This design was run with a modified .lib file in place of the original IHP SG13G2 PDK's. Gate delays, capacitances and power were changed (see the excerpt below), so these are not the results of the original IHP SG13G2. The PDK's .lef, .gds and wire RC files are unchanged.

[config.mk]
export PLATFORM = ihp-sg13g2
export DESIGN_NAME = mem_stall_ctrl
export DESIGN_NICKNAME = d
export VERILOG_FILES = /design/src/rtl/mem_stall_ctrl.sv
export SDC_FILE = /design/constraint.sdc
export NUM_CORES = 1
export LEC_CHECK = 0
export ABC_CLOCK_PERIOD_IN_PS = 5300
export BUFFER_PORTS_ARGS = -buffer_cell sg13g2_buf_4
export CAP_MARGIN = 40
export CORE_MARGIN = 22
export CORE_UTILIZATION = 52
export CTS_CLUSTER_DIAMETER = 50
export CTS_CLUSTER_SIZE = 4
export DETAILED_ROUTE_END_ITERATION = 12
export LIB_FILES = /design/modified/sg13g2_stdcell_typ_1p20V_25C.lib
export PLACE_DENSITY_LB_ADDON = 0.3
export SYNTH_ARGS = -nofsm -noshare
export SYNTH_HDL_FRONTEND = slang
export SYNTH_SLANG_ARGS = --single-unit
[constraint.sdc]
create_clock -name clk -period 5.3 [get_ports clk]
set_input_delay 0.53 -clock clk [delete_from_list [all_inputs] [get_ports clk]]
set_output_delay 0.53 -clock clk [all_outputs]
set_load 0.01 [all_outputs]
[src/rtl/mem_stall_ctrl.sv]
// mem_stall_ctrl: issue-side controller for multi-cycle data-memory accesses.
// It latches a load/store from the MEM stage and stalls the pipeline while the
// access runs. It drives the wait-state counter's go input and watches its
// change output. A one-cycle ack, with err set on timeout, ends each access.
// Optional feature: define STALL_STATS_EN to add the 16-bit stall_cnt output,
// a saturating count of the cycles in which stall was asserted.
module mem_stall_ctrl #(
    parameter int ADDR_W  = 32,
    parameter int DATA_W  = 32,
    parameter int TIMEOUT = 15
) (
    input  logic              clk,
    input  logic              rst,
    input  logic              mem_req,
    input  logic              mem_we,
    input  logic [ADDR_W-1:0] mem_addr,
    input  logic [DATA_W-1:0] mem_wdata,
    input  logic              change,
    output logic              go,
    output logic              stall,
    output logic              ack,
    output logic              err,
    output logic              lat_we,
    output logic [ADDR_W-1:0] lat_addr,
`ifdef STALL_STATS_EN
    output logic [DATA_W-1:0] lat_wdata,
    output logic [15:0]       stall_cnt
`else
    output logic [DATA_W-1:0] lat_wdata
`endif
);

    localparam int TC_W = $clog2(TIMEOUT) + 1;
    localparam logic [TC_W-1:0] TC_LAST = TC_W'(TIMEOUT - 1);

    localparam logic [1:0] S_IDLE = 2'd0;
    localparam logic [1:0] S_WAIT = 2'd1;
    localparam logic [1:0] S_DONE = 2'd2;

    logic [1:0]      state;
    logic [TC_W-1:0] tcnt;
    logic            err_q;

    // Access sequencing: accept and latch in IDLE, wait for change or timeout, then ack once.
    always_ff @(posedge clk or posedge rst) begin
        if (rst) begin
            state     <= S_IDLE;
            tcnt      <= '0;
            err_q     <= 1'b0;
            lat_we    <= 1'b0;
            lat_addr  <= '0;
            lat_wdata <= '0;
        end else begin
            case (state)
                S_IDLE: begin
                    if (mem_req) begin
                        lat_we    <= mem_we;
                        lat_addr  <= mem_addr;
                        lat_wdata <= mem_wdata;
                        tcnt      <= '0;
                        state     <= S_WAIT;
                    end
                end
                S_WAIT: begin
                    // change has priority, so a completion on the final allowed cycle is not an error
                    if (change) begin
                        err_q <= 1'b0;
                        state <= S_DONE;
                    end else if (tcnt == TC_LAST) begin
                        err_q <= 1'b1;
                        state <= S_DONE;
                    end else begin
                        tcnt <= tcnt + 1'b1;
                    end
                end
                S_DONE: begin
                    err_q <= 1'b0;
                    state <= S_IDLE;
                end
                default: begin
                    err_q <= 1'b0;
                    state <= S_IDLE;
                end
            endcase
        end
    end

    // go comes straight from the state register. Dropping it in DONE lets the wait-state counter reload.
    assign go    = (state == S_WAIT);
    assign ack   = (state == S_DONE);
    assign err   = err_q;
    // stall is low in DONE, so the pipeline advances at the end of the ack cycle
    assign stall = ((state == S_IDLE) && mem_req) || (state == S_WAIT);

`ifdef STALL_STATS_EN
    // Saturating count of stalled cycles
    always_ff @(posedge clk or posedge rst) begin
        if (rst) begin
            stall_cnt <= '0;
        end else if (stall && (stall_cnt != 16'hFFFF)) begin
            stall_cnt <= stall_cnt + 16'd1;
        end
    end
`endif

endmodule

[ihp-sg13g2_excerpts/config.mk]
# From ihp-sg13g2/config.mk (excerpt)
# The design's config.mk overrides what is set with ?=.
export DONT_USE_CELLS += \
sg13g2_lgcp_1 \
sg13g2_sighold \
sg13g2_slgcp_1 \
sg13g2_dfrbp_2
export CORE_MARGIN ?= 17.5
export PLACE_DENSITY ?= 0.65
export MIN_ROUTING_LAYER    ?= Metal2
export MAX_ROUTING_LAYER    ?= Metal5
[ihp-sg13g2_excerpts/tech.lef]
# From ihp-sg13g2/lef/sg13g2_tech.lef (excerpt)
LAYER Metal2
  TYPE ROUTING ;
  DIRECTION VERTICAL ;
  PITCH 0.48 ;
  WIDTH 0.20 ;
END Metal2
LAYER Metal3
  TYPE ROUTING ;
  DIRECTION HORIZONTAL ;
  PITCH 0.42 ;
  WIDTH 0.20 ;
END Metal3
LAYER Metal4
  TYPE ROUTING ;
  DIRECTION VERTICAL ;
  PITCH 0.48 ;
  WIDTH 0.20 ;
END Metal4
LAYER Metal5
  TYPE ROUTING ;
  DIRECTION HORIZONTAL ;
  PITCH 0.42 ;
  WIDTH 0.20 ;
END Metal5
# From ihp-sg13g2/lef/sg13g2_stdcell.lef (excerpt)
SITE CoreSite
  CLASS CORE ;
  SIZE 0.48 BY 3.78 ;
END CoreSite
[ihp-sg13g2_excerpts/setRC.tcl]
# From ihp-sg13g2/setRC.tcl (excerpt)
# kohm/um and pF/um, for estimates until the routed wires are extracted.
set_layer_rc -layer Metal2 -resistance 2.53519E-03 -capacitance 1.69121E-04
set_layer_rc -layer Metal3 -resistance 1.54329E-03 -capacitance 1.82832E-04
set_layer_rc -layer Metal4 -resistance 6.31424E-04 -capacitance 1.66454E-04
set_layer_rc -layer Metal5 -resistance 6.84051E-04 -capacitance 8.57431E-05
set_wire_rc -signal -resistance 2.07259E-03 -capacitance 1.73072E-04
set_wire_rc -clock -resistance 2.48603E-03 -capacitance 1.44812E-04
[ihp-sg13g2_excerpts/modified/cells.lib]
/* modified .lib (not the original values) */
/* Excerpt of the modified library that the flow read. Cells: for some kinds of gate, the type with
   the most instances after synthesis of run 1. Some cells of the worst setup path after layout of
   run 1 are included. Delay tables are given for some arcs of that path, cut to the rows and
   columns near its slews and loads. Of an arc's conditions, only those that set its delay on the
   path are kept. The other tables are samples, cut to their first index points. Other cells,
   attributes and tables are omitted. */
/* /design/modified/sg13g2_stdcell_typ_1p20V_25C.lib (modified) */
library (sg13g2_stdcell_typ_1p20V_25C) {
  delay_model : table_lookup;
  capacitive_load_unit (1,pf);
  leakage_power_unit : "1pW";
  time_unit : "1ns";
  voltage_unit : "1V";
  nom_voltage : 1.2;
  power_lut_template (POWER_7x7ds1) {
    variable_1 : input_transition_time;
    variable_2 : total_output_net_capacitance;
  }
  lu_table_template (TIMING_DELAY_7x7ds1) {
    variable_1 : input_net_transition;
    variable_2 : total_output_net_capacitance;
  }
  power_lut_template (passive_POWER_7x1ds1) {
    variable_1 : input_transition_time;
  }
  cell (sg13g2_a21oi_1) {
    area : 9.072;
    cell_leakage_power : 48.0803;
    pin (Y) {
      direction : "output";
      function : "!((A1*A2)+B1)";
      timing () {
        related_pin : "A1";
        timing_sense : negative_unate;
        timing_type : combinational;
        cell_rise (TIMING_DELAY_7x7ds1) {
          index_1 ("0.0186, 0.0966, 0.174");
          index_2 ("0.001, 0.0234, 0.039");
          values ( \
            "0.050663, 0.192999, 0.290235", \
            "0.0784596, 0.228055, 0.325749", \
            "0.0936755, 0.257528, 0.356465" \
          );
        }
      }
    }
    pin (A1) {
      direction : "input";
      capacitance : 0.00301392;
      rise_capacitance : 0.00298592;
      fall_capacitance : 0.00304192;
    }
    pin (A2) {
      direction : "input";
      capacitance : 0.00304949;
      rise_capacitance : 0.00309582;
      fall_capacitance : 0.00300316;
    }
    pin (B1) {
      direction : "input";
      capacitance : 0.00287829;
      rise_capacitance : 0.0029488;
      fall_capacitance : 0.00280779;
    }
  }
  cell (sg13g2_and2_1) {
    area : 9.072;
    cell_leakage_power : 77.0616;
    pin (X) {
      direction : "output";
      function : "(A*B)";
      timing () {
        related_pin : "A";
        timing_sense : positive_unate;
        timing_type : combinational;
        cell_rise (TIMING_DELAY_7x7ds1) {
          index_1 ("0.0186, 0.0966");
          index_2 ("0.001, 0.0234, 0.039");
          values ( \
            "0.0583418, 0.118872, 0.157331", \
            "0.0866687, 0.148056, 0.186447" \
          );
        }
      }
    }
    pin (A) {
      direction : "input";
      capacitance : 0.00266969;
      rise_capacitance : 0.00267159;
      fall_capacitance : 0.00266778;
    }
    pin (B) {
      direction : "input";
      capacitance : 0.00266293;
      rise_capacitance : 0.00271897;
      fall_capacitance : 0.00260688;
    }
  }
  cell (sg13g2_buf_1) {
    area : 7.2576;
    pin (X) {
      direction : "output";
      function : "A";
      timing () {
        related_pin : "A";
        timing_sense : positive_unate;
        timing_type : combinational;
        cell_rise (TIMING_DELAY_7x7ds1) {
          index_1 ("0.0186, 0.0966, 0.174, 0.3294, 0.6408");
          index_2 ("0.0234, 0.039, 0.0648");
          values ( \
            "0.141837, 0.195436, 0.283907", \
            "0.18355, 0.237236, 0.325569", \
            "0.210058, 0.263642, 0.352123", \
            "0.249326, 0.302809, 0.39089", \
            "0.30628, 0.359304, 0.447274" \
          );
        }
      }
    }
    pin (A) {
      direction : "input";
      capacitance : 0.00264817;
      rise_capacitance : 0.00268249;
      fall_capacitance : 0.00261384;
    }
  }
  cell (sg13g2_buf_8) {
    area : 23.5872;
    cell_leakage_power : 498.737;
    pin (X) {
      direction : "output";
      function : "A";
      internal_power () {
        related_pin : "A";
        rise_power (POWER_7x7ds1) {
          index_1 ("0.0186, 0.0966");
          index_2 ("0.001, 0.1872, 0.312");
          values ( \
            "0.0442872, 0.0493523, 0.0496085", \
            "0.0434148, 0.0469196, 0.0481315" \
          );
        }
      }
    }
    pin (A) {
      direction : "input";
      capacitance : 0.010022;
      rise_capacitance : 0.0101894;
      fall_capacitance : 0.00985458;
    }
  }
  cell (sg13g2_dfrbpq_1) {
    area : 48.9888;
    cell_leakage_power : 428.833;
    pin (Q) {
      direction : "output";
      function : "IQ";
      timing () {
        related_pin : "CLK";
        timing_sense : non_unate;
        timing_type : rising_edge;
        cell_rise (TIMING_DELAY_7x7ds1) {
          index_1 ("0.0186, 0.0966, 0.174");
          index_2 ("0.0234, 0.039");
          values ( \
            "0.197185, 0.235736", \
            "0.231135, 0.269789", \
            "0.253873, 0.292517" \
          );
        }
      }
    }
    pin (CLK) {
      direction : "input";
      capacitance : 0.00315744;
      rise_capacitance : 0.00338506;
      fall_capacitance : 0.00289187;
      internal_power () {
        rise_power (passive_POWER_7x1ds1) {
          index_1 ("0.0186, 0.0966, 0.174");
          values ( \
            "0.00850604, 0.00820859, 0.00822891" \
          );
        }
      }
    }
    pin (D) {
      direction : "input";
      capacitance : 0.00161837;
      rise_capacitance : 0.00160686;
      fall_capacitance : 0.00162988;
    }
    pin (RESET_B) {
      direction : "input";
      capacitance : 0.00579879;
      rise_capacitance : 0.00581011;
      fall_capacitance : 0.00578935;
    }
    ff (IQ,IQN) {
      clear : "RESET_B'";
      clocked_on : "CLK";
      next_state : "D";
    }
  }
  cell (sg13g2_inv_1) {
    area : 5.4432;
    cell_leakage_power : 27.7214;
    pin (Y) {
      direction : "output";
      function : "!(A)";
      timing () {
        related_pin : "A";
        timing_sense : negative_unate;
        timing_type : combinational;
        cell_rise (TIMING_DELAY_7x7ds1) {
          index_1 ("0.0186, 0.0966");
          index_2 ("0.001, 0.0234, 0.039");
          values ( \
            "0.0265285, 0.109517, 0.165297", \
            "0.0513851, 0.164319, 0.222321" \
          );
        }
      }
    }
    pin (A) {
      direction : "input";
      capacitance : 0.00332624;
      rise_capacitance : 0.00338627;
      fall_capacitance : 0.00326622;
    }
  }
  cell (sg13g2_mux2_1) {
    area : 18.144;
    cell_leakage_power : 184.754;
    pin (X) {
      direction : "output";
      function : "(!S*A0)+(S*A1)";
      timing () {
        related_pin : "S";
        timing_sense : negative_unate;
        timing_type : combinational;
        when : "(A0 * !A1)";
        cell_fall (TIMING_DELAY_7x7ds1) {
          index_1 ("0.174, 0.3294");
          index_2 ("0.001, 0.0234");
          values ( \
            "0.272505, 0.365406", \
            "0.315533, 0.408566" \
          );
        }
      }
      internal_power () {
        related_pin : "S";
        rise_power (POWER_7x7ds1) {
          index_1 ("0.0186, 0.0966");
          index_2 ("0.001, 0.0234");
          values ( \
            "0.0103475, 0.0107814", \
            "0.0102434, 0.0106553" \
          );
        }
      }
    }
    pin (A0) {
      direction : "input";
      capacitance : 0.00272494;
      rise_capacitance : 0.00276655;
      fall_capacitance : 0.00268332;
    }
    pin (A1) {
      direction : "input";
      capacitance : 0.00282692;
      rise_capacitance : 0.00286836;
      fall_capacitance : 0.00278547;
    }
    pin (S) {
      direction : "input";
      capacitance : 0.0049493;
      rise_capacitance : 0.00499466;
      fall_capacitance : 0.00490395;
    }
  }
  cell (sg13g2_nand2_1) {
    area : 7.2576;
    cell_leakage_power : 54.4346;
    pin (Y) {
      direction : "output";
      function : "!(A*B)";
    }
    pin (A) {
      direction : "input";
      capacitance : 0.00320338;
      rise_capacitance : 0.00324968;
      fall_capacitance : 0.00315708;
    }
    pin (B) {
      direction : "input";
      capacitance : 0.00330571;
      rise_capacitance : 0.00343659;
      fall_capacitance : 0.00317482;
    }
  }
  cell (sg13g2_nand2_2) {
    area : 10.8864;
    pin (Y) {
      direction : "output";
      function : "!(A*B)";
      timing () {
        related_pin : "B";
        timing_sense : negative_unate;
        timing_type : combinational;
        cell_rise (TIMING_DELAY_7x7ds1) {
          index_1 ("0.0186, 0.0966, 0.174");
          index_2 ("0.001, 0.0468, 0.078");
          values ( \
            "0.0297814, 0.109293, 0.161879", \
            "0.059015, 0.16154, 0.215731", \
            "0.0740513, 0.203336, 0.263308" \
          );
        }
      }
    }
    pin (A) {
      direction : "input";
      capacitance : 0.0062067;
      rise_capacitance : 0.00630948;
      fall_capacitance : 0.00610392;
    }
    pin (B) {
      direction : "input";
      capacitance : 0.00634157;
      rise_capacitance : 0.00660706;
      fall_capacitance : 0.00607608;
    }
  }
  cell (sg13g2_nor2_1) {
    area : 7.2576;
    cell_leakage_power : 38.1448;
    pin (Y) {
      direction : "output";
      function : "!(A+B)";
    }
    pin (A) {
      direction : "input";
      capacitance : 0.00301027;
      rise_capacitance : 0.00298206;
      fall_capacitance : 0.00303849;
    }
    pin (B) {
      direction : "input";
      capacitance : 0.00288987;
      rise_capacitance : 0.00296284;
      fall_capacitance : 0.00281689;
    }
  }
  cell (sg13g2_nor2_2) {
    area : 10.8864;
    pin (Y) {
      direction : "output";
      function : "!(A+B)";
      timing () {
        related_pin : "A";
        timing_sense : negative_unate;
        timing_type : combinational;
        cell_fall (TIMING_DELAY_7x7ds1) {
          index_1 ("0.0186, 0.0966");
          index_2 ("0.001, 0.0234, 0.039");
          values ( \
            "0.0172607, 0.0370963, 0.0499253", \
            "0.0356896, 0.0671352, 0.0829937" \
          );
        }
      }
    }
    pin (A) {
      direction : "input";
      capacitance : 0.00574529;
      rise_capacitance : 0.00570002;
      fall_capacitance : 0.00579055;
    }
    pin (B) {
      direction : "input";
      capacitance : 0.00554828;
      rise_capacitance : 0.00569361;
      fall_capacitance : 0.00540293;
    }
  }
  cell (sg13g2_o21ai_1) {
    area : 9.072;
    cell_leakage_power : 50.656;
    pin (Y) {
      direction : "output";
      function : "!((A1+A2)*B1)";
      timing () {
        related_pin : "A1";
        timing_sense : negative_unate;
        timing_type : combinational;
        cell_rise (TIMING_DELAY_7x7ds1) {
          index_1 ("0.0186, 0.0966, 0.174");
          index_2 ("0.001, 0.0234, 0.039");
          values ( \
            "0.0594889, 0.199028, 0.294576", \
            "0.08486, 0.227868, 0.323668", \
            "0.101357, 0.252551, 0.348701" \
          );
        }
      }
    }
    pin (A1) {
      direction : "input";
      capacitance : 0.00306811;
      rise_capacitance : 0.0031524;
      fall_capacitance : 0.00298382;
    }
    pin (A2) {
      direction : "input";
      capacitance : 0.00303995;
      rise_capacitance : 0.00321006;
      fall_capacitance : 0.00286983;
    }
    pin (B1) {
      direction : "input";
      capacitance : 0.00292076;
      rise_capacitance : 0.00300265;
      fall_capacitance : 0.00283887;
    }
  }
  cell (sg13g2_or3_2) {
    area : 14.5152;
    cell_leakage_power : 120.973;
    pin (X) {
      direction : "output";
      function : "(A+B+C)";
      timing () {
        related_pin : "A";
        timing_sense : positive_unate;
        timing_type : combinational;
        cell_rise (TIMING_DELAY_7x7ds1) {
          index_1 ("0.0186, 0.0966, 0.174");
          index_2 ("0.001, 0.0468, 0.078");
          values ( \
            "0.0796815, 0.158495, 0.205497", \
            "0.126522, 0.206092, 0.252958", \
            "0.160082, 0.241821, 0.288551" \
          );
        }
      }
    }
    pin (A) {
      direction : "input";
      capacitance : 0.00214612;
      rise_capacitance : 0.002153;
      fall_capacitance : 0.00213923;
    }
    pin (B) {
      direction : "input";
      capacitance : 0.00209288;
      rise_capacitance : 0.00212175;
      fall_capacitance : 0.002064;
    }
    pin (C) {
      direction : "input";
      capacitance : 0.00198927;
      rise_capacitance : 0.00207085;
      fall_capacitance : 0.00190769;
    }
  }
}
# results with the modified .lib
======== Cells and area after synthesis of run 1, for the excerpt's cell types ========
instances and area
  library cell      number  area (um^2)
  dfrbpq_1          73      3,576.2
  mux2_1            65      1,179.4
  buf_8             7       165.1
  nor2_1            6       43.5
  nand2_1           5       36.3
  o21ai_1           4       36.3
  a21oi_1           3       27.2
  inv_1             3       16.3
  or3_2             1       14.5
  nand2_2           1       10.9
  nor2_2            1       10.9
  and2_1            1       9.1
  other types (11)  18      194.1
  all cells         188     5,319.8

======== Worst setup path after layout of run 1, arc by arc ========
With extracted wires. A load is pins plus wire; the timer also models wire resistance, so a delay can differ from the table's value at that load.
launch
  kind .................................... reg2reg
  launch clock arrival .................... 0.4425 ns
arc by arc
  library cell  pins    edges       input wire delay (ns)  input slew (ns)  fanout  load capacitance (pF)  cell delay (ns)
  dfrbpq_1      CLK->Q  rise->rise  0.0000                 0.0429           5       0.0246                 0.2107
  nor2_2        A->Y    rise->fall  0.0002                 0.0943           1       0.0066                 0.0429
  nand2_2       B->Y    fall->rise  0.0001                 0.0257           7       0.0287                 0.0817
  buf_1         A->X    rise->rise  0.0004                 0.0846           8       0.0487                 0.2634
  buf_1         A->X    rise->rise  0.0008                 0.2498           8       0.0437                 0.2983
  buf_1         A->X    rise->rise  0.0005                 0.2258           6       0.0382                 0.2735
  buf_1         A->X    rise->rise  0.0006                 0.1985           7       0.0422                 0.2805
  mux2_1        S->X    rise->fall  0.0002                 0.2180           1       0.0071                 0.3099
end of the path
  data arrival time ....................... 2.2064 ns
  data required time ...................... 5.6353 ns
  setup slack ............................. 3.4289 ns

# results with the modified .lib
==> run summary, run 1 <==
Outcome - finished, violations left
Failing checks - fanout limit
Max Cap Viol - 0
HPWL Detailed - 9870 um
Synth Warn # - 1
Total power - 1.94 mW
ANT cells - 0
P_leak - 142 nW
Initial Util - 53.7%
DR DRC count - 0
Die span in x - 145 um
Cell Pwr Density - 251 mW/mm2
Sw Pwr - 0.444 mW
CTS Root Cell - buf_4
Tapcell count - 0
Max-fanout violation count - 1
Peak supply drop - 3.03 mV
Critical path class - reg -> reg
Syn nets - 257
First-pass GRT wire length - 17500 um
Drt pass-1 iters - 4
# clock sinks - 73
Port bufs - 137
Metal3 Routed Length - 5250 um
WP data arrival - 2.21 ns
Largest net degree at the start of global routing - 17
CTS buffer count - 17
Tmin final - 1.87 ns
CTS clk-pin slew, worst paths - 0.04 ns
Routed length on Metal4 - 153 um
Endpoints failing setup - 0
Layout Nets - 427
Proportion of layout cells with a drive suffix above 1 - 44.4%
Most common cell after layout, fill and taps aside - buf_4
Remaining antenna violation count - 0
Clock power frac - 22.6%
Worst Setup Start Kind - flip-flop
Post-Route WL - 11800 um
Post-synthesis cell area - 0.00532 mm2
Relative slew slack - 88.4%
DR iter-0 viols - 132
Worst Skew - 0.00264 ns
Worst-Skew Late Latency - 0.45 ns
FP Rows - 26
Comb pwr share - 31.5%
Sequential power share - 45.9%
Synth-to-Final Area Change - 45.1%
Cts hold-fix bufs - 0
Most frequent cells in the layout - 138 x buf_4, 73 x dfrbpq_1, 65 x mux2_1
Final Util - 77.9%
Switch share - 22.9%
CTS tree - built
Gp weighted congestion - 0.603
Post_cts resized - 0
Critical Path Sink Type - flip-flop
Ports - 138
Metal2 Wirelength - 6360 um
Top post-synthesis cells by area - dfrbpq_1 67%, mux2_1 22%, buf_8 3.1%
Vias in the first global route - 2197
Sequential-to-total area share from yosys stat - 67.2%
Actual slew at the worst max-slew pin - 0.291 ns
Clk buf depth - 2
Internal power - 1.49 mW
RSZ-0062 raised after global routing - no
Via-to-Cell Ratio - 5.54
Syn Area/Cell - 28.3 um2
Yosys cell types - 23
Crit Path Max Fanout - 8
Post-CTS Setup Bufs - 0
Post-synthesis register bit count - 73
Fmax - 534 MHz
Post-synth top area cell - dfrbpq_1
Die area - 0.0211 mm2
Vias - 2011
Htree depth - 4
Hold WC Path Type - in -> reg
GR Util All Layers - 7.79%
Period utilization - 35.3%
Antenna violations before repair - 0
Setup TNS Final - 0 ns
Synth Instances - 188
Final hold vios - 0
Core area - 0.00991 mm2
Die Ht - 145 um
Slew Limit Fails - 0
Top cell type's share of synthesized area - 67.2%
Routed length per instance - 32.4 um
GRT overflow - 0
CP Data Required Time - 5.64 ns
-- logic make-up after synthesis --
family,share of synthesized area [%]
AOI/OAI and AO/OA,1.88
muxes,22.2
buffers and inverters,3.89
and+or+nand+nor,4.84
DFF,67.2
-- power groups by stage --
stage                     sequential (mW)  combinational, mW  clock, mW
after detailed placement            0.897              0.617          0
after global placement              0.896              0.607          0
final                               0.889              0.610      0.437
after global routing                0.909              0.646      0.463
after floorplan                     0.912              0.225          0
after CTS                           0.894              0.619      0.444
-- path summary, 6_finish.rpt --
check                      startpoint            to  slack (ns)  depth (start not counted)
hold reg to reg                   err           err        0.27                          2
min in group asynchronous         rst  lat_wdata[8]        0.44                          2
setup reg to reg             state[0]  lat_addr[17]        3.43                          7
hold / removal                 change      state[1]        0.27                          3
setup / recovery             state[0]  lat_addr[17]        3.43                          7
max in group asynchronous         rst   lat_addr[6]        3.63                          6
-- state kept, by name (all words and copies together), names as in the netlist --
signal / cells
err: 1
tcnt: 5
lat_we: 1
state: 2
lat_wdata: 32
lat_addr: 32
-- stage by stage --
stage                     hold slack (ns)  std cells  instance area, um2  setup slack (ns)
after floorplan                     0.257        188                5320              2.77
after global placement              0.251        339                7290              3.14
after detailed placement            0.267        339                7290              3.05
after CTS                           0.250        363                7720              3.40
after global routing                0.238        363                7720              3.26
final                               0.267        363                7720              3.43
-- final cells by class --
cell class                      instances  area (um2)
Clock buffer                           17         392
Clock inverter                          7        38.1
Fill cell                             387        2190
Inverter                                4        27.2
Multi-Input combinational cell        103        1540
Sequential cell                        73        3580
Timing Repair Buffer                  159        2150
-- cells in the mapped netlist (all sizes together) --
| cell type | instances |
|---|---|
| nand4 | 1 |
| a21o | 2 |
| inv | 4 |
| nor2 | 7 |
| buf | 8 |
| dfrbpq | 73 |
| a21oi | 3 |
| or3 | 1 |
| nand2b | 3 |
| nor3 | 4 |
| mux2 | 65 |
| nor2b | 2 |
| and2 | 1 |
| nand2 | 6 |
| a22oi | 1 |
| o21ai | 4 |
| or2 | 1 |
| nand3 | 2 |
-- worst max-delay path, stage by stage (launching register included) --
cell	delay, ns
dfrbpq_1	0.21
nor2_2	0.04
nand2_2	0.08
buf_1	0.26
buf_1	0.30
buf_1	0.27
buf_1	0.28
mux2_1	0.31
-- layer usage --
layer / part of all wire (%) / vias up / global-route usage, %
Metal5: 0 / - / 0
Metal4: 1.3 / 0 / 0
Metal3: 45 / 34 / 12.4
Metal2: 54 / 915 / 19.7
Metal1: - / 1062 / -
Note: power is estimated with default switching activity, not from simulation.
==> run 2, diff against run 1 <==
ABC_CLOCK_PERIOD_IN_PS = 1800   (was 5300)
CORE_UTILIZATION = 48   (was 52)
clock period = 1.8 ns   (was 5.3 ns; I/O delays follow)
# results with the modified .lib
==> run summary, run 2 (synthesized netlist as in run 1, its figures left out) <==
Layout Nets - 497 (+16%)
FP Rows - 27 (+3.8%)
CTS Root Cell - buf_4
Antenna violations before repair - 0 (unchanged)
CP endpoint - stall
Cell Pwr Density - 670 mW/mm2 (+170%)
Final WS setup - 0.430 ns (-3.00 ns)
Remaining antenna violation count - 0 (unchanged)
Area of the multi-input gates - 0.00154 mm2 (unchanged)
Top Registers - lat_addr: 32 flops, lat_wdata: 32 flops, tcnt: 5 flops
Proportion of layout cells with a drive suffix above 1 - 37.9% (-6.5 points)
GR Util All Layers - 9.13% (+1.3 points)
Placement Setup Slack - 0.444 ns (-2.61 ns)
Metal2 Wirelength - 8640 um (+36%)
Max Cap Viol - 0 (unchanged)
Hold WC Path Type - in -> reg
HPWL Detailed - 9820 um (-0.56%)
FF-to-FF End - lat_addr[0]
Critical Path Sink Type - output pin
DR DRC count - 0 (unchanged)
Clk buf depth - 2 (unchanged)
Fmax - 730 MHz
Most common cell after layout, fill and taps aside - buf_4
Cell depth of the worst setup path - 5 (-2)
R2R setup slack - 0.47 ns (-2.96 ns)
Post-Route WL - 14500 um (+23%)
WP data arrival - 1.19 ns (-1.02 ns)
CTS tree - built
Via-to-Cell Ratio - 5.54 (about the same)
P_leak - 155 nW (+9.3%)
Post-CTS Setup Bufs - 0 (unchanged)
Outcome - finished, violations left
ANT cells - 0 (unchanged)
R2r worst-path depth - 6 (-1)
Vias - 2400 (+19%)
Die Ht - 149 um (+2.8%)
Failing checks - fanout limit
DR iter-0 viols - 113 (-14%)
Worst Setup Start Kind - flip-flop
Initial Util - 49.6% (-4.1 points)
Port bufs - 137 (unchanged)
RSZ-0062 raised after global routing - no
Storage cell area - 0.00358 mm2 (unchanged)
Die area - 0.0223 mm2 (+5.8%)
Core area - 0.0107 mm2 (+8.3%)
Endpoints failing setup - 0 (unchanged)
Crit path max-delay family - buffers and inverters
Top cell by count, worst path - buf_4
RR Startpoint - state[0]
Most frequent cells in the layout - 140 x buf_4, 73 x dfrbpq_1, 67 x dlygate4sd3_1
Crit Path Max Fanout - 8 (unchanged)
Worst-Skew Late Latency - 0.45 ns (about the same)
First-pass GRT wire length - 21200 um (+21%)
Ordered list of cells on the worst path - nor2_2, nand2_2, buf_4, nand2_1, buf_4
Largest net degree at the start of global routing - 17 (unchanged)
Die span in x - 149 um (+2.8%)
Htree depth - 4 (unchanged)
CTS clk-pin slew, worst paths - 0.05 ns (about the same)
Final hold vios - 0 (unchanged)
Tapcell count - 0 (unchanged)
Peak supply drop - 5.92 mV (+95%)
Vias in the first global route - 2607 (+19%)
Drt pass-1 iters - 4 (unchanged)
Crit path from - state[0]
Slew Limit Fails - 0 (unchanged)
Metal3 Routed Length - 5610 um (+6.9%)
Routed length on Metal4 - 199 um (+30%)
Critical path class - reg -> out
Max-fanout violation count - 1 (unchanged)
Gp weighted congestion - 0.585 (-3.1%)
Buf/Inv on CP - 2 (-2)
CTS buffer count - 17 (unchanged)
Tmin final - 1.37 ns
FILL cells - 326 (-16%)
Critical path's largest stage delay - 0.20 ns (-0.11 ns)
CP Data Required Time - 1.62 ns (-4.02 ns)
Relative slew slack - 87.5% (-0.92 points)
GRT overflow - 0 (unchanged)
Setup TNS Final - 0 ns (unchanged)
Slowest library cell on the worst path - dfrbpq_1
Ports - 138 (unchanged)
Worst Skew - 0.00354 ns (+0.000907 ns)
# clock sinks - 73 (unchanged)
Actual slew at the worst max-slew pin - 0.314 ns (+0.0230 ns)
Routed length per instance - 33.4 um (+3.0%)
Synth-to-Final Area Change - 66.4%
Period utilization - 76.1%
==> run 2: cell count changes in the layout (fill, tap and decap cells not counted) <==
| cell | delta |
|---|---|
| inv_2 | +1 |
| inv_1 | -1 |
| buf_4 | +2 |
| dlygate4sd3_1 | +67 |
| buf_1 | +1 |
==> run 2: per-layer routing <==
layer / up-vias / share of wire (%) / GRT usage (%)
Metal5: - / 0 / 0
Metal4: 0 / 1.4 / 0.190
Metal3: 39 / 39 / 12.1
Metal2: 1159 / 60 / 26.0
Metal1: 1202 / - / -
==> run 2: report_power, final <==
| group | internal [mW] | total (mW) | switching, mW |
|---|---|---|---|
| logic | 1.33 | 1.98 | 0.649 |
| registers | 2.34 | 2.63 | 0.288 |
| clock network | 0.829 | 1.32 | 0.493 |
==> run 2: what timing repair did <==
item	4_1_cts	5_1_grt
setup endpoints to repair	0	0
resized for setup	0	0
hold endpoints to repair	70	0
hold buffers	67	0
==> run 2: per-stage QoR <==
step | util (%) | cells | total power [mW] | instance area (um2) | hold WS (ns)
2_1_floorplan | - | 188 | 3.34 | 5320 | 0.257
3_3_place_gp | 68.2 | 341 | 4.43 | 7320 | 0.258
3_5_place_dp | 68.3 | 342 | 4.47 | 7330 | 0.260
4_1_cts | 82.5 | 433 | 5.90 | 8850 | 0.0905
5_1_grt | 82.5 | 433 | 6.18 | 8850 | 0.0855
6_report | 82.5 | 433 | 5.93 | 8850 | 0.102
==> run 2: worst min-delay path by stage <==
stage                       start            to  slack [ns]  cells after the start
after floorplan               err           err        0.26                      2
after global placement        err           err        0.26                      2
after detailed placement      err           err        0.26                      2
after CTS                 mem_req  lat_wdata[1]        0.09                      3
after global routing      mem_req  lat_wdata[1]        0.09                      3
final                     mem_req  lat_wdata[1]        0.10                      3
==> run 2: layout make-up <==
class / count / share of cell area (%)
clock buffers: 17 / 4.43
clock inverters: 7 / 0.431
inverters: 4 / 0.328
multi-input cells: 103 / 17.4
flip-flops and latches: 73 / 40.4
repair buffers: 229 / 37.0
==> run 2: worst reg2reg max path: cells and delay by family, from the launching register on <==
family	cells	stage delay (ns)
buf+inv	3	0.56
flops	1	0.21
mux	1	0.32
simple gates	2	0.13
==> run 3, diff against run 2 <==
ABC_AREA = 1   (was not set)
ABC_CLOCK_PERIOD_IN_PS = 1200   (was 1800)
CORE_UTILIZATION = 44   (was 48)
clock period = 1.2 ns   (was 1.8 ns; I/O delays follow)
# results with the modified .lib
==> run summary, run 3 <==
Synth-to-Final Area Change - 67.8%
GRT overflow - 0 (unchanged)
Dpl cell area - 0.00771 mm2 (+5.3%)
Remaining antenna violation count - 0 (unchanged)
Largest net degree at the start of global routing - 17 (unchanged)
Port bufs - 137 (unchanged)
Critical path class - reg -> out
Clock power frac - 20.3% (-2.0 points)
Initial Util - 45.3% (-4.3 points)
Vias in the first global route - 3154 (+21%)
Die Ht - 156 um (+4.8%)
DR DRC count - 0 (unchanged)
Htree depth - 4 (unchanged)
Metal3 Routed Length - 5410 um (-3.6%)
Ordered list of cells on the worst path - nor2_2, nand2_2, inv_4, nor2_2, inv_2, buf_8
Core area - 0.0123 mm2 (+14%)
Layout Nets - 659 (+33%)
Dominant synthesized flop cell - dfrbpq_1
DR iter-0 viols - 163 (+44%)
Post-synthesis cell area - 0.00556 mm2 (+4.4%)
First-pass GRT wire length - 22400 um (+5.8%)
WP data arrival - 1.00 ns (-0.19 ns)
Sw Pwr - 2.81 mW (+97%)
Worst-Skew Late Latency - 0.45 ns (about the same)
Clk buf depth - 2 (unchanged)
Failing checks - fanout limit
Routed length per instance - 24.8 um (-26%)
Synth Instances - 336 (+79%)
Worst Setup Start Kind - flip-flop
Top Registers - lat_addr: 32 flops, lat_wdata: 32 flops, tcnt: 5 flops
Post-synth top area cell - dfrbpq_1
Cell Pwr Density - 1040 mW/mm2 (+56%)
Slew Limit Fails - 0 (unchanged)
HPWL Detailed - 10500 um (+6.7%)
Critical path's largest stage delay - 0.18 ns (-0.02 ns)
Cell area after layout - 0.00932 mm2 (+5.4%)
Fin Hold WS - 0.276 ns (+0.174 ns)
Yosys cell types - 12 (-48%)
Final Util - 76.1% (-6.4 points)
Top post-synthesis cells by area - dfrbpq_1 64%, nor2_1 11%, a21oi_1 11%
Syn Area/Cell - 16.5 um2 (-42%)
CTS buffer count - 17 (unchanged)
Switch share - 28.9% (+4.8 points)
Post-synthesis register bit count - 73 (unchanged)
# clock sinks - 73 (unchanged)
Setup TNS Final - 0 ns (unchanged)
Internal power - 6.91 mW (+54%)
Hold Path Stages - 2 (-1)
RSZ-0062 raised after global routing - yes
Endpoints failing setup - 0 (unchanged)
Post-Route WL - 14800 um (+2.1%)
Drt pass-1 iters - 4 (unchanged)
CTS clk-pin slew, worst paths - 0.05 ns (about the same)
Tapcell count - 0 (unchanged)
Most frequent cells in the layout - 137 x buf_4, 86 x nor2_1, 78 x inv_1
Sequential power share - 43.0% (-1.4 points)
Worst Skew - 0.00476 ns (+0.00122 ns)
Comb pwr share - 36.8% (+3.5 points)
Proportion of layout cells with a drive suffix above 1 - 30.1% (-7.8 points)
Non-Filler Instances - 595 (+37%)
List of most frequent post-synthesis cells - 87 x nor2_1, 76 x inv_1, 73 x dfrbpq_1, 66 x a21oi_1, 12 x nor3_1
Max Cap Viol - 0 (unchanged)
Relative slew slack - 88.2% (+0.72 points)
Actual slew at the worst max-slew pin - 0.296 ns (-0.0182 ns)
Top cell by count, worst path - nor2_2
ANT cells - 0 (unchanged)
Crit Path Max Fanout - 6 (-2)
R2R setup slack - 0.09 ns (-0.38 ns)
GR Util All Layers - 8.46% (-0.67 points)
Peak supply drop - 14.0 mV (+140%)
FP Rows - 29 (+7.4%)
Synth Warn # - 1 (unchanged)
R2r worst-path depth - 6 (unchanged)
Tmin final - 1.12 ns
CTS Root Cell - buf_4
Slowest library cell on the worst path - dfrbpq_2
Die span in x - 156 um (+4.8%)
Period utilization - 93.4%
P_leak - 178 nW (+15%)
Gp weighted congestion - 0.543 (-7.1%)
Top-count cell post-synth - nor2_1
Hold WC Path Type - reg -> reg
Metal2 Wirelength - 8930 um (+3.4%)
Max-fanout violation count - 1 (unchanged)
Syn nets - 405 (+58%)
Cells after DPL - 499 (+46%)
Most common cell after layout, fill and taps aside - buf_4
Antenna violations before repair - 0 (unchanged)
Ports - 138 (unchanged)
Sequential-to-total area share from yosys stat - 64.4% (-2.9 points)
Fmax - 892 MHz
Vias - 2983 (+24%)
Critical Path Sink Type - output pin
Outcome - finished, violations left
Top cell type's share of synthesized area - 64.4% (-2.9 points)
Routed length on Metal4 - 407 um (+100%)
CP Data Required Time - 1.08 ns (-0.54 ns)
Die area - 0.0245 mm2 (+9.7%)
Final hold vios - 0 (unchanged)
CTS tree - built
Via-to-Cell Ratio - 5.01 (-9.5%)
[run 3: power groups by stage]
stage          Combinational, mW  Clock (mW)  Sequential [mW]
2_1_floorplan               1.09           0             4.26
3_3_place_gp                3.19           0             4.15
3_5_place_dp                3.27           0             4.17
4_1_cts                     3.49        1.99             4.15
5_1_grt                     3.92        2.11             4.26
6_report                    3.58        1.97             4.18
[run 3: worst paths after layout]
path,from,endpoint
worst min register to register,err,err
worst max register to register,state[1],lat_wdata[13]
min in group asynchronous,rst,lat_wdata[13]
worst min-delay path,err,err
worst max-delay path,state[1],stall
max in group asynchronous,rst,lat_addr[20]
[run 3: area by class of cell]
class / instances / area, um2
Clock buffer: 17 / 392
Clock inverter: 7 / 38.1
Fill cell: 516 / 2940
Inverter: 76 / 430
Multi-Input combinational cell: 173 / 1420
Sequential cell: 73 / 3580
Timing Repair Buffer: 249 / 3470
[run 3: cells by family after synthesis]
group,after synthesis,share of synthesized area [%]
AOI/OAI and AO/OA,66,10.8
and+or+nand+nor,107,14.6
DFF,73,64.4
buffers and inverters,90,10.3
[run 3: timing repair]
action | CTS | global route
hold buffers | 68 | 0
gates resized for setup | 4 | 13
endpoints found under the setup margin | 1 | 53
pin swaps | 1 | 2
endpoints found under the hold margin | 74 | 0
setup buffers | 1 | 3
[run 3: routing by layer]
layer	global-route usage (%)	share of wire (%)	up-vias
Metal1	-	-	1596
Metal2	23.8	61	1327
Metal3	11.1	37	60
Metal4	0.629	2.8	0
Metal5	0	0	-
[run 3: stage by stage]
step	setup slack [ns]	total power, mW
5_1_grt	-0.0152	10.3
3_3_place_gp	0.239	7.34
6_report	0.0791	9.72
2_1_floorplan	0.420	5.34
3_5_place_dp	0.192	7.45
4_1_cts	0.00107	9.63
[run 3: critical path: cells and delay by family (launching register included)]
kind,cells,cell delay (ns)
buf+inv,3,0.19
simple gates,3,0.18
flops,1,0.18
